<file path="src/rtl/fu_cfg_pkg.sv">
// Shared constants and types for the FU configuration sequencer: the FU cluster
// slice widths and offsets, the sequencer state type and the stored program entry.
package fu_cfg_pkg;

    localparam int CONFIG_CMAC   = 16;
    localparam int CONFIG_CORDIC = 8;
    localparam int CONFIG_LOGI   = 9;
    localparam int CONFIG_DMEM   = 31;
    localparam int CONFIG_ALL    = CONFIG_CMAC + CONFIG_CORDIC + CONFIG_LOGI + CONFIG_DMEM;

    // Bit offsets of each FU slice inside config_all, LSB first.
    localparam int CMAC_OFS   = 0;
    localparam int CORDIC_OFS = CMAC_OFS + CONFIG_CMAC;
    localparam int LOGI_OFS   = CORDIC_OFS + CONFIG_CORDIC;
    localparam int DMEM_OFS   = LOGI_OFS + CONFIG_LOGI;

    localparam int CFG_HOLD_W = 8;

    typedef enum logic [1:0] {
        ST_IDLE = 2'd0,
        ST_LOAD = 2'd1,
        ST_RUN  = 2'd2,
        ST_DONE = 2'd3
    } cfg_state_e;

    typedef struct packed {
        logic [CONFIG_ALL-1:0] word;
        logic [CFG_HOLD_W-1:0] hold;
    } cfg_entry_t;

endpackage

</file>
<file path="src/rtl/fu_cfg_store.sv">
// Program storage: register array with one synchronous write port and one
// asynchronous read port. Contents are deliberately not reset.
module fu_cfg_store
    import fu_cfg_pkg::*;
#(
    parameter int DEPTH = 16
) (
    input  logic                     clk,
    input  logic                     wr_en,
    input  logic [$clog2(DEPTH)-1:0] wr_addr,
    input  cfg_entry_t               wr_entry,
    input  logic [$clog2(DEPTH)-1:0] rd_addr,
    output cfg_entry_t               rd_entry
);

    cfg_entry_t mem [DEPTH];

    always_ff @(posedge clk) begin
        if (wr_en) begin
            mem[wr_addr] <= wr_entry;
        end
    end

    assign rd_entry = mem[rd_addr];

endmodule

</file>
<file path="src/rtl/fu_cfg_sequencer.sv">
// Loads a short program of FU configuration words over valid/ready and replays it
// onto config_all, holding each word hold+1 cycles and looping the program on request.
module fu_cfg_sequencer #(
    parameter int                    CONFIG_ALL = 64,
    parameter int                    DEPTH      = 16,
    parameter int                    HOLD_W     = 8,
    parameter int                    LOOP_W     = 8,
    parameter logic [CONFIG_ALL-1:0] NOP_CFG    = '0
) (
    input  logic                       clk,
    input  logic                       rst_n,
    input  logic                       cfg_valid_i,
    output logic                       cfg_ready_o,
    input  logic [CONFIG_ALL-1:0]      cfg_word_i,
    input  logic [HOLD_W-1:0]          cfg_hold_i,
    input  logic                       cfg_last_i,
    input  logic                       start_i,
    input  logic [LOOP_W-1:0]          loop_cnt_i,
    input  logic                       abort_i,
    output logic [CONFIG_ALL-1:0]      config_all_o,
    output logic                       cfg_strobe_o,
    output logic                       busy_o,
    output logic                       done_o,
    output logic [$clog2(DEPTH):0]     prog_len_o
);

    import fu_cfg_pkg::*;

    localparam int AW   = $clog2(DEPTH);
    localparam int PL_W = AW + 1;

    cfg_state_e            state, state_nxt;
    logic [PL_W-1:0]       wp, wp_nxt;
    logic [PL_W-1:0]       prog_len, prog_len_nxt;
    logic [AW-1:0]         pc, pc_nxt;
    logic [HOLD_W-1:0]     hold_cnt, hold_nxt;
    logic [LOOP_W-1:0]     loop_cnt, loop_nxt;
    logic [CONFIG_ALL-1:0] cfg_q, cfg_nxt;
    logic                  strobe_q, strobe_nxt;
    logic                  busy_q, busy_nxt;
    logic                  done_q, done_nxt;

    logic                  beat_ok;
    logic                  start_ok;
    logic                  load_commit;
    logic                  last_pc;
    logic                  present;
    logic [AW-1:0]         wr_addr;
    cfg_entry_t            wr_entry;
    cfg_entry_t            rd_entry;

    // Handshake: a program beat transfers on a cycle where cfg_valid_i && cfg_ready_o
    // at the rising edge; ready never depends on valid, and drops while abort_i is high
    // so that an aborted cycle never transfers a beat.
    assign cfg_ready_o = !abort_i &&
                         ((state == ST_IDLE) || ((state == ST_LOAD) && (wp < PL_W'(DEPTH))));
    assign beat_ok     = cfg_valid_i && cfg_ready_o;
    assign start_ok    = (state == ST_IDLE) && start_i && !abort_i && !beat_ok &&
                         (prog_len != '0);
    assign load_commit = cfg_last_i || (wp == PL_W'(DEPTH - 1));
    assign last_pc     = (PL_W'(pc) == (prog_len - PL_W'(1)));

    assign wr_addr  = (state == ST_IDLE) ? '0 : wp[AW-1:0];
    assign wr_entry = '{word: cfg_word_i, hold: cfg_hold_i};

    // Read address is the pc being loaded this edge, so the word lands in the output register.
    fu_cfg_store #(.DEPTH(DEPTH)) u_store (
        .clk      (clk),
        .wr_en    (beat_ok),
        .wr_addr  (wr_addr),
        .wr_entry (wr_entry),
        .rd_addr  (pc_nxt),
        .rd_entry (rd_entry)
    );

    always_ff @(posedge clk) begin
        if (!rst_n) begin
            state    <= ST_IDLE;
            wp       <= '0;
            prog_len <= '0;
            pc       <= '0;
            hold_cnt <= '0;
            loop_cnt <= '0;
            cfg_q    <= NOP_CFG;
            strobe_q <= 1'b0;
            busy_q   <= 1'b0;
            done_q   <= 1'b0;
        end else begin
            state    <= state_nxt;
            wp       <= wp_nxt;
            prog_len <= prog_len_nxt;
            pc       <= pc_nxt;
            hold_cnt <= hold_nxt;
            loop_cnt <= loop_nxt;
            cfg_q    <= cfg_nxt;
            strobe_q <= strobe_nxt;
            busy_q   <= busy_nxt;
            done_q   <= done_nxt;
        end
    end

    // Next state, program counter and whether a new entry is presented this edge.
    always_comb begin
        state_nxt = state;
        pc_nxt    = pc;
        present   = 1'b0;
        if (abort_i) begin
            state_nxt = ST_IDLE;
            pc_nxt    = '0;
        end else begin
            case (state)
                ST_IDLE: begin
                    if (beat_ok) begin
                        if (!cfg_last_i) begin
                            state_nxt = ST_LOAD;
                        end
                    end else if (start_ok) begin
                        state_nxt = ST_RUN;
                        pc_nxt    = '0;
                        present   = 1'b1;
                    end
                end
                ST_LOAD: begin
                    if (beat_ok && load_commit) begin
                        state_nxt = ST_IDLE;
                    end
                end
                ST_RUN: begin
                    if (hold_cnt == '0) begin
                        if (!last_pc) begin
                            pc_nxt  = pc + AW'(1);
                            present = 1'b1;
                        end else if (loop_cnt != '0) begin
                            pc_nxt  = '0;
                            present = 1'b1;
                        end else begin
                            state_nxt = ST_DONE;
                            pc_nxt    = '0;
                        end
                    end
                end
                ST_DONE:  state_nxt = ST_IDLE;
                default:  state_nxt = ST_IDLE;
            endcase
        end
    end

    // Next values of the load bookkeeping, counters and registered outputs.
    always_comb begin
        wp_nxt       = wp;
        prog_len_nxt = prog_len;
        hold_nxt     = hold_cnt;
        loop_nxt     = loop_cnt;
        cfg_nxt      = NOP_CFG;
        strobe_nxt   = 1'b0;
        busy_nxt     = 1'b0;
        done_nxt     = 1'b0;
        if (abort_i) begin
            wp_nxt   = '0;
            hold_nxt = '0;
            loop_nxt = '0;
        end else begin
            case (state)
                ST_IDLE: begin
                    if (beat_ok) begin
                        prog_len_nxt = cfg_last_i ? PL_W'(1) : '0;
                        wp_nxt       = cfg_last_i ? '0 : PL_W'(1);
                    end else if (start_ok) begin
                        loop_nxt = loop_cnt_i;
                    end
                end
                ST_LOAD: begin
                    if (beat_ok) begin
                        if (load_commit) begin
                            prog_len_nxt = wp + PL_W'(1);
                            wp_nxt       = '0;
                        end else begin
                            wp_nxt = wp + PL_W'(1);
                        end
                    end
                end
                ST_RUN: begin
                    if (hold_cnt != '0) begin
                        hold_nxt = hold_cnt - HOLD_W'(1);
                        cfg_nxt  = cfg_q;
                        busy_nxt = 1'b1;
                    end else if (last_pc) begin
                        if (loop_cnt != '0) begin
                            loop_nxt = loop_cnt - LOOP_W'(1);
                        end else begin
                            done_nxt = 1'b1;
                        end
                    end
                end
                default: ;
            endcase
            if (present) begin
                cfg_nxt    = rd_entry.word;
                hold_nxt   = rd_entry.hold;
                strobe_nxt = 1'b1;
                busy_nxt   = 1'b1;
            end
        end
    end

    assign config_all_o = cfg_q;
    assign cfg_strobe_o = strobe_q;
    assign busy_o       = busy_q;
    assign done_o       = done_q;
    assign prog_len_o   = prog_len;

endmodule

</file>
<file path="config.mk">
export PLATFORM = asap7
export DESIGN_NAME = fu_cfg_sequencer
export DESIGN_NICKNAME = d
export VERILOG_FILES = /design/src/rtl/fu_cfg_pkg.sv /design/src/rtl/fu_cfg_store.sv /design/src/rtl/fu_cfg_sequencer.sv
export SDC_FILE = /design/constraint.sdc
export NUM_CORES = 2
export LEC_CHECK = 0
export ABC_AREA = 1
export BUFFER_PORTS_ARGS = -buffer_cell BUFx4_ASAP7_75t_R
export CAP_MARGIN = 25
export CORE_ASPECT_RATIO = 1.75
export CORE_MARGIN = 3
export CORE_UTILIZATION = 29
export CORNER = WC
export CTS_CLUSTER_DIAMETER = 30
export DETAILED_ROUTE_END_ITERATION = 16
export HOLD_SLACK_MARGIN = 12.0
export PLACE_DENSITY = 0.56
export SYNTH_ARGS = -nofsm -noshare
export SYNTH_HDL_FRONTEND = slang
export SYNTH_SLANG_ARGS = --single-unit
</file>
<file path="constraint.sdc">
# times in ps, capacitances in fF
create_clock -name clk -period 1040 [get_ports clk]
set_clock_uncertainty 20 [all_clocks]
set_input_delay 208 -clock clk [delete_from_list [all_inputs] [get_ports clk]]
set_output_delay 208 -clock clk [all_outputs]
set_load 10 [all_outputs]
</file>
[Word level (Yosys, flattened, before mapping)]
Memory sizes are Yosys's and may differ from the RTL's.
Cells that the tools add are included.
Cells by class
  reduce and logical (&&, ||, !) cells: 28
  bitwise logic cells: 4
  equal/unequal tests: 19
  shifts and indexed selects: 0
  div/mod/pow operators: 0
  add/sub/neg operators: 5
  $lt $le $gt $ge: 1
  multipliers: 0
  multiplexer cells: 51
Operators by type and width (count)
  64-bit two-way mux: 3
  8-bit two-way mux: 8
  5-bit two-way mux: 6
  4-bit two-way mux: 6
  2-bit != test, second input constant: 10
  5-bit one-hot mux with 2 select lines: 2
  8-bit one-hot mux with 2 select lines: 1
  8-bit nonzero test: 2
  8-bit by 1-bit subtractor with 8-bit output, second input constant: 2
  1-bit two-way mux: 15
  2-bit two-way mux: 7
  6-bit AND reduction: 2
  3-bit != test, second input constant: 3
  1-bit logical AND: 8
  8-bit zero test: 1
  2-bit one-hot mux with 4 select lines: 1
  4-bit one-hot mux with 2 select lines: 1
  2-bit nonzero test: 4
  5-bit by 1-bit adder with 5-bit output, second input constant: 1
  4-bit by 5-bit == test with 1-bit output: 1
  5-bit by 4-bit == test with 1-bit output, second input constant: 1
  5-bit < comparator, second input constant: 1
  5-bit AND reduction: 1
  5-bit nonzero test: 1
  14 further kinds: 20
Storage, ports and cells
  ROM bits: 0
  latch bits: 0
  bits of input ports: 86
  word-level logic and storage cells: 119
  register bits after elaboration: 99
  memories: 1
  output and inout port bits: 73
  RAM bits: 1152
Memories
  u_store.mem: depth 16, width 72, read ports 1, clocked after Yosys merged registers in 0, wr ports 1, line fu_cfg_store.sv:16  | cfg_entry_t mem [DEPTH];

[Longest topological paths before layout]
  depth after elaboration: 14
  depth in mapped cells: 19
  mapped depth without buffers: 16

[Cells and area by module]
From an unflattened synthesis, not the netlist that was laid out.
Unflattened totals
  cell total of the unflattened synthesis: 6856
  area total of the unflattened synthesis: 911.833 um2
By module, submodules not included
  fu_cfg_store: instances 1, cells each 6236, area each 833.407 um2, seq. area each 335.923 um2
  fu_cfg_sequencer: instances 1, cells each 620, area each 78.426 um2, seq. area each 28.868 um2

[Worst setup path after synthesis]
No wires, ideal clock.
  path type: in2reg
  start: input port abort_i
  end: register cfg_q[54], in the netlist config_all_o[54]
  required time: 990.1 ps
  buffers on the path: 4
  library setup time: 29.9 ps
  data arrival time: 756.7 ps
  stages: 19
  slack: 233.4 ps
  cell sequence: INVx3 -> NAND2x1 -> NOR2x2 -> NAND2x2 -> AOI21x1 -> OAI21x1 -> NAND2x1 -> OAI21x1 -> BUFx3 -> NOR2x2 -> BUFx3 -> BUFx6f -> BUFx4f -> NAND2x1 -> AOI21x1 -> OAI21x1 -> AOI21x1 -> OAI21x1 -> AOI21x1
On the way
  longest elaborated chain between the ends: 12
  elaborated cells on any way between the ends: 19
  classes of those cells: eq/ne: 1; mux: 9; reduce/logical: 8; memory: 1
Ends and longest elaborated chain
  start: declaration: line fu_cfg_sequencer.sv:19  | input logic abort_i,
  1-bit zero test (*): line fu_cfg_sequencer.sv:55  | assign cfg_ready_o = !abort_i &&
  1-bit logical AND (*): line fu_cfg_sequencer.sv:55
  net cfg_ready_o: line fu_cfg_sequencer.sv:13  | output logic cfg_ready_o,
  1-bit logical AND (*): line fu_cfg_sequencer.sv:57  | assign beat_ok = cfg_valid_i && cfg_ready_o;
  1-bit zero test: line fu_cfg_sequencer.sv:58  | assign start_ok = (state == ST_IDLE) && start_i && !abort_i && !beat_ok &&
  1-bit logical AND (2 in a row): line fu_cfg_sequencer.sv:58
  4-bit two-way mux: line fu_cfg_sequencer.sv:117  | end else if (start_ok) begin
  4-bit two-way mux: line fu_cfg_sequencer.sv:113  | if (beat_ok) begin
  4-bit one-hot mux with 2 select lines: line fu_cfg_sequencer.sv:111  | case (state)
  4-bit two-way mux: line fu_cfg_sequencer.sv:107  | if (abort_i) begin
  memory 16 x 72 bit
  64-bit two-way mux: line fu_cfg_sequencer.sv:197  | if (present) begin
  end signal: assignment: line fu_cfg_sequencer.sv:95  | cfg_q <= cfg_nxt;
  end: declaration: line fu_cfg_sequencer.sv:38  | logic [CONFIG_ALL-1:0] cfg_q, cfg_nxt;
The timed path passes the listed nets; every way through them passes the cells marked *.
A chain may end at the register's enable or synchronous reset.

[Final worst setup path]
  start: register state[0]
  end: register cfg_q[27], in the netlist config_all_o[27]
On the way
  longest elaborated chain between the ends: 14
  elaborated cells on any way between the ends: 24
  classes of those cells: eq/ne: 3; mux: 10; reduce/logical: 10; memory: 1
Ends and longest elaborated chain
  start: declaration: line fu_cfg_sequencer.sv:32  | cfg_state_e state, state_nxt;
  start signal: assignment: line fu_cfg_sequencer.sv:89  | state <= state_nxt;
  2-bit by 1-bit == test with 1-bit output: line fu_cfg_sequencer.sv:56  | ((state == ST_IDLE) || ((state == ST_LOAD) && (wp < PL_W'(DEPTH))));
  1-bit logical AND: line fu_cfg_sequencer.sv:56
  1-bit logical OR: line fu_cfg_sequencer.sv:56
  1-bit logical AND: line fu_cfg_sequencer.sv:55
  1-bit logical AND: line fu_cfg_sequencer.sv:57
  1-bit zero test: line fu_cfg_sequencer.sv:58
  1-bit logical AND (2 in a row): line fu_cfg_sequencer.sv:58
  4-bit two-way mux: line fu_cfg_sequencer.sv:117
  4-bit two-way mux: line fu_cfg_sequencer.sv:113
  4-bit one-hot mux with 2 select lines: line fu_cfg_sequencer.sv:111
  4-bit two-way mux: line fu_cfg_sequencer.sv:107
  memory 16 x 72 bit
  64-bit two-way mux: line fu_cfg_sequencer.sv:197
Parallel ways exist; a longest one is shown, timed or not.

==> results.md <==
* GR Overflow Total at 0
* Share of layout cells above drive strength 1 at 0.08156
* Die footprint at 0.004041 mm^2
* CP bufs+invs at 5
* Slew Limit Fails at 0
* Setup WS pre-CTS at 87.56 ps
* WS Path Type: flip-flop to flip-flop
* Syn Nets at 8153
* Internal power at 1.785 mW
* Area growth from synthesis to layout at 5.074%
* DRT iter0 DRCs at 1103
* Maximum fanout along the worst path at 30
* TritonRoute pass-1 iters at 4
* Die width at 49.36 um
* Setup Buffers After CTS at 0
* Synth Warn # at 1
* Row count at 280
* Final period utilization at 0.9337
* Final Non-Filler Cells at 8634
* Wire length per cell at 3.005 um
* Yosys cell types at 35
* Placed instance area at 966.1 um^2
* CP startpoint kind: flip-flop
* CP arrival at 1055 ps
* Critical Path Max Stage Delay at 109 ps
* Final #Nets at 7968
* Port bufs at 158
* CTS Root Cell: BUFx16f
* WP data required at 1124 ps
* Mapped Cells at 8067
* Crit path cell chain: INVx1 > NOR2x1 > INVx1 > NOR2x1 > INVx1 > AOI21x1 > NOR2x1 > NOR2x2 > INVx6 > BUFx5 > OAI21x1 > AOI21x1 > OAI21x1 > AOI21x1
* Starting Density at 0.2914
* Largest net degree at the start of global routing at 69
* Routed Antenna Nets at 0
* Post-synthesis sequential area ratio at 0.3823
* Ant diodes at 0
* RSZ-0062 raised after global routing: no
* DIE HEIGHT at 81.88 um
* WL M3 at 14150 um
* Netlist area before placement at 954.1 um^2
* M4 wire length at 1807 um
* Net Sw Frac at 0.2285
* Post-CTS sizing at 0
* Average size of a mapped cell at 0.1183 um^2
* Fin Setup TNS at 0 ps
* HP Class: flip-flop to flip-flop
* Leakage at 13060 nW
* Worst path top cell family by delay: buffers and inverters
* Share of total power in the clock network at 0.424
* Max-capacitance violation count at 0
* Post-synthesis async set-or-reset flop share at 0
* Flops & latches, synth at 1251
* Gr usage total at 0.07503
* CTS tree: done
* Later-pin clock latency in the skew report at 142 ps
* Least-Margin Pin Slew at 302.7 ps
* # DRC at 0
* Sequential Power Share at 0.492
* Worst setup EP type: flip-flop
* Vias in the first global route at 59530
* FMAX at 1030 MHz
* Reg clk slew, reported paths at 25 ps
* Maximum VDD drop at 0.001465 V
* Pwr dens at 2325 mW/mm^2
* Clock Sinks at 1251
* Minimum clock period after layout at 971.0 ps
* Filler Cell Count at 14930
* Worst setup margin at 68.95 ps
* Core ar. at 0.003274 mm^2
* Slowest-stage cell, CP: INVx1
* First-pass GRT wire length at 37460 um
* TritonCTS buffer count at 61
* I/O pin count at 159
* Slew HR at 0.05401
* Status: finished clean
* M2 WL at 9284 um
* # hold bufs at CTS at 0
* Final Hold Vio Count at 0
* Hpwl dp at 17290 um
* H-Tree Depth at 2
* Main flop type after synthesis: DFFHQNx1
* Psw at 532.8 uW
* Final instance area at 0.001003 mm^2
* Placer Congestion at 0.5707
* Dpl cells at 8519
* Final number of setup-violating endpoints at 0
* CTS Buffer Depth at 3
* Drt via density at 7.563
* Vias at 65300
* Final WL at 25940 um
* Combinational share of power at 0.083
## through the flow
step / utilization / total power [mW] / hold slack, ps
after floorplan: - / 1.347 / 74.45
after global placement: 0.2951 / 1.381 / 76.54
after detailed placement: 0.2951 / 1.381 / 76.51
after CTS: 0.3061 / 2.344 / 76.83
after global routing: 0.3062 / 2.382 / 80.58
final: 0.3062 / 2.331 / 77.79
## tightest hold or removal path, stage by stage (launching register included)
cell and delay, ps:
DFFHQNx1 80, NAND2x1 16, OA21x2 24
## layer usage
metal,part of all wire,GRT usage,up-vias
M1,-,-,25030
M2,0.36,0.1545,37240
M3,0.55,0.1758,2697
M4,0.070,0.01347,319
M5,0.027,0.01443,6
M6,0,0,4
M7,0.000077,0,-
## cell families after synthesis
kind of cell              count (synthesis)  share of synthesized area
AOI/OAI and AO/OA                      2935                     0.3222
xor gates and xnor gates                  6                   0.001009
buffers and inverters                  1945                     0.1114
DFF                                    1251                     0.3823
and+or+nand+nor                        1930                     0.1831
## synth_stat cells, types with 10 or more instances
cell type,instances,area [um^2]
INVx1,1276,55.81
DFFHQNx1,1251,364.8
AO21x1,1195,104.5
NOR2x1,1193,104.4
OAI21x1,885,103.2
AOI21x1,772,90.05
BUFx2,597,43.52
NAND2x1,578,50.56
NAND3x1,70,11.23
OA21x2,58,5.919
BUFx3,46,4.024
AND2x2,30,2.624
OR3x1,26,2.274
BUFx4f,12,1.400
AND3x1,11,0.9623
AOI211x1,10,1.750
## final cells by class
class	count	area, um^2	area share
clock inverters	14	1.531	0.001527
well taps	701	20.44	0.02039
flip-flops and latches	1251	364.8	0.3639
repair buffers	418	41.95	0.04184
multi-input cells	4871	483.1	0.4819
clock buffers	100	34.48	0.03440
inverters	1279	56.24	0.05609
## state kept, by name, indices dropped and copies added (netlist names)
name and cells:
u_store.mem 1152, config_all_o 64, hold_cnt 8, loop_cnt 8, prog_len_o 5, wp 5, pc 4, state 2
busy_o 1, cfg_strobe_o 1, done_o 1
## final timing paths
kind / start / to / slack [ps] / cells after the start
max: state[0]$_SDFFE_PP0P_ / config_all_o[27]$_SDFFE_PP0P_ / 69 / 14
min: u_store.mem[13][6]$_DFFE_PP_ / u_store.mem[13][6]$_DFFE_PP_ / 78 / 2
max reg2reg: state[0]$_SDFFE_PP0P_ / config_all_o[27]$_SDFFE_PP0P_ / 69 / 14
min reg2reg: u_store.mem[13][6]$_DFFE_PP_ / u_store.mem[13][6]$_DFFE_PP_ / 78 / 2
## placed cells by master (no fill, tap or decap), types with 42 or more instances in the layout
cell type / Yosys / routed
OA21x2: 58 / 58
DFFHQNx1: 1251 / 1251
OAI21x1: 885 / 885
BUFx5: 6 / 42
BUFx24: 0 / 65
BUFx2: 597 / 119
NAND3x1: 70 / 70
AO21x1: 1195 / 1194
NOR2x1: 1193 / 1193
BUFx3: 46 / 51
NAND2x1: 578 / 578
INVx1: 1276 / 1275
AOI21x1: 772 / 772
BUFx6f: 2 / 52
BUFx4: 3 / 157
## power by group through the flow
stage / registers, mW / logic, mW / clock network [mW]
6_report: 1.15 / 0.195 / 0.989
2_1_floorplan: 1.19 / 0.161 / 0
3_3_place_gp: 1.19 / 0.194 / 0
4_1_cts: 1.15 / 0.195 / 1.00
5_1_grt: 1.15 / 0.203 / 1.03
3_5_place_dp: 1.19 / 0.195 / 0
No activity file was read; power rests on OpenSTA's default activity.
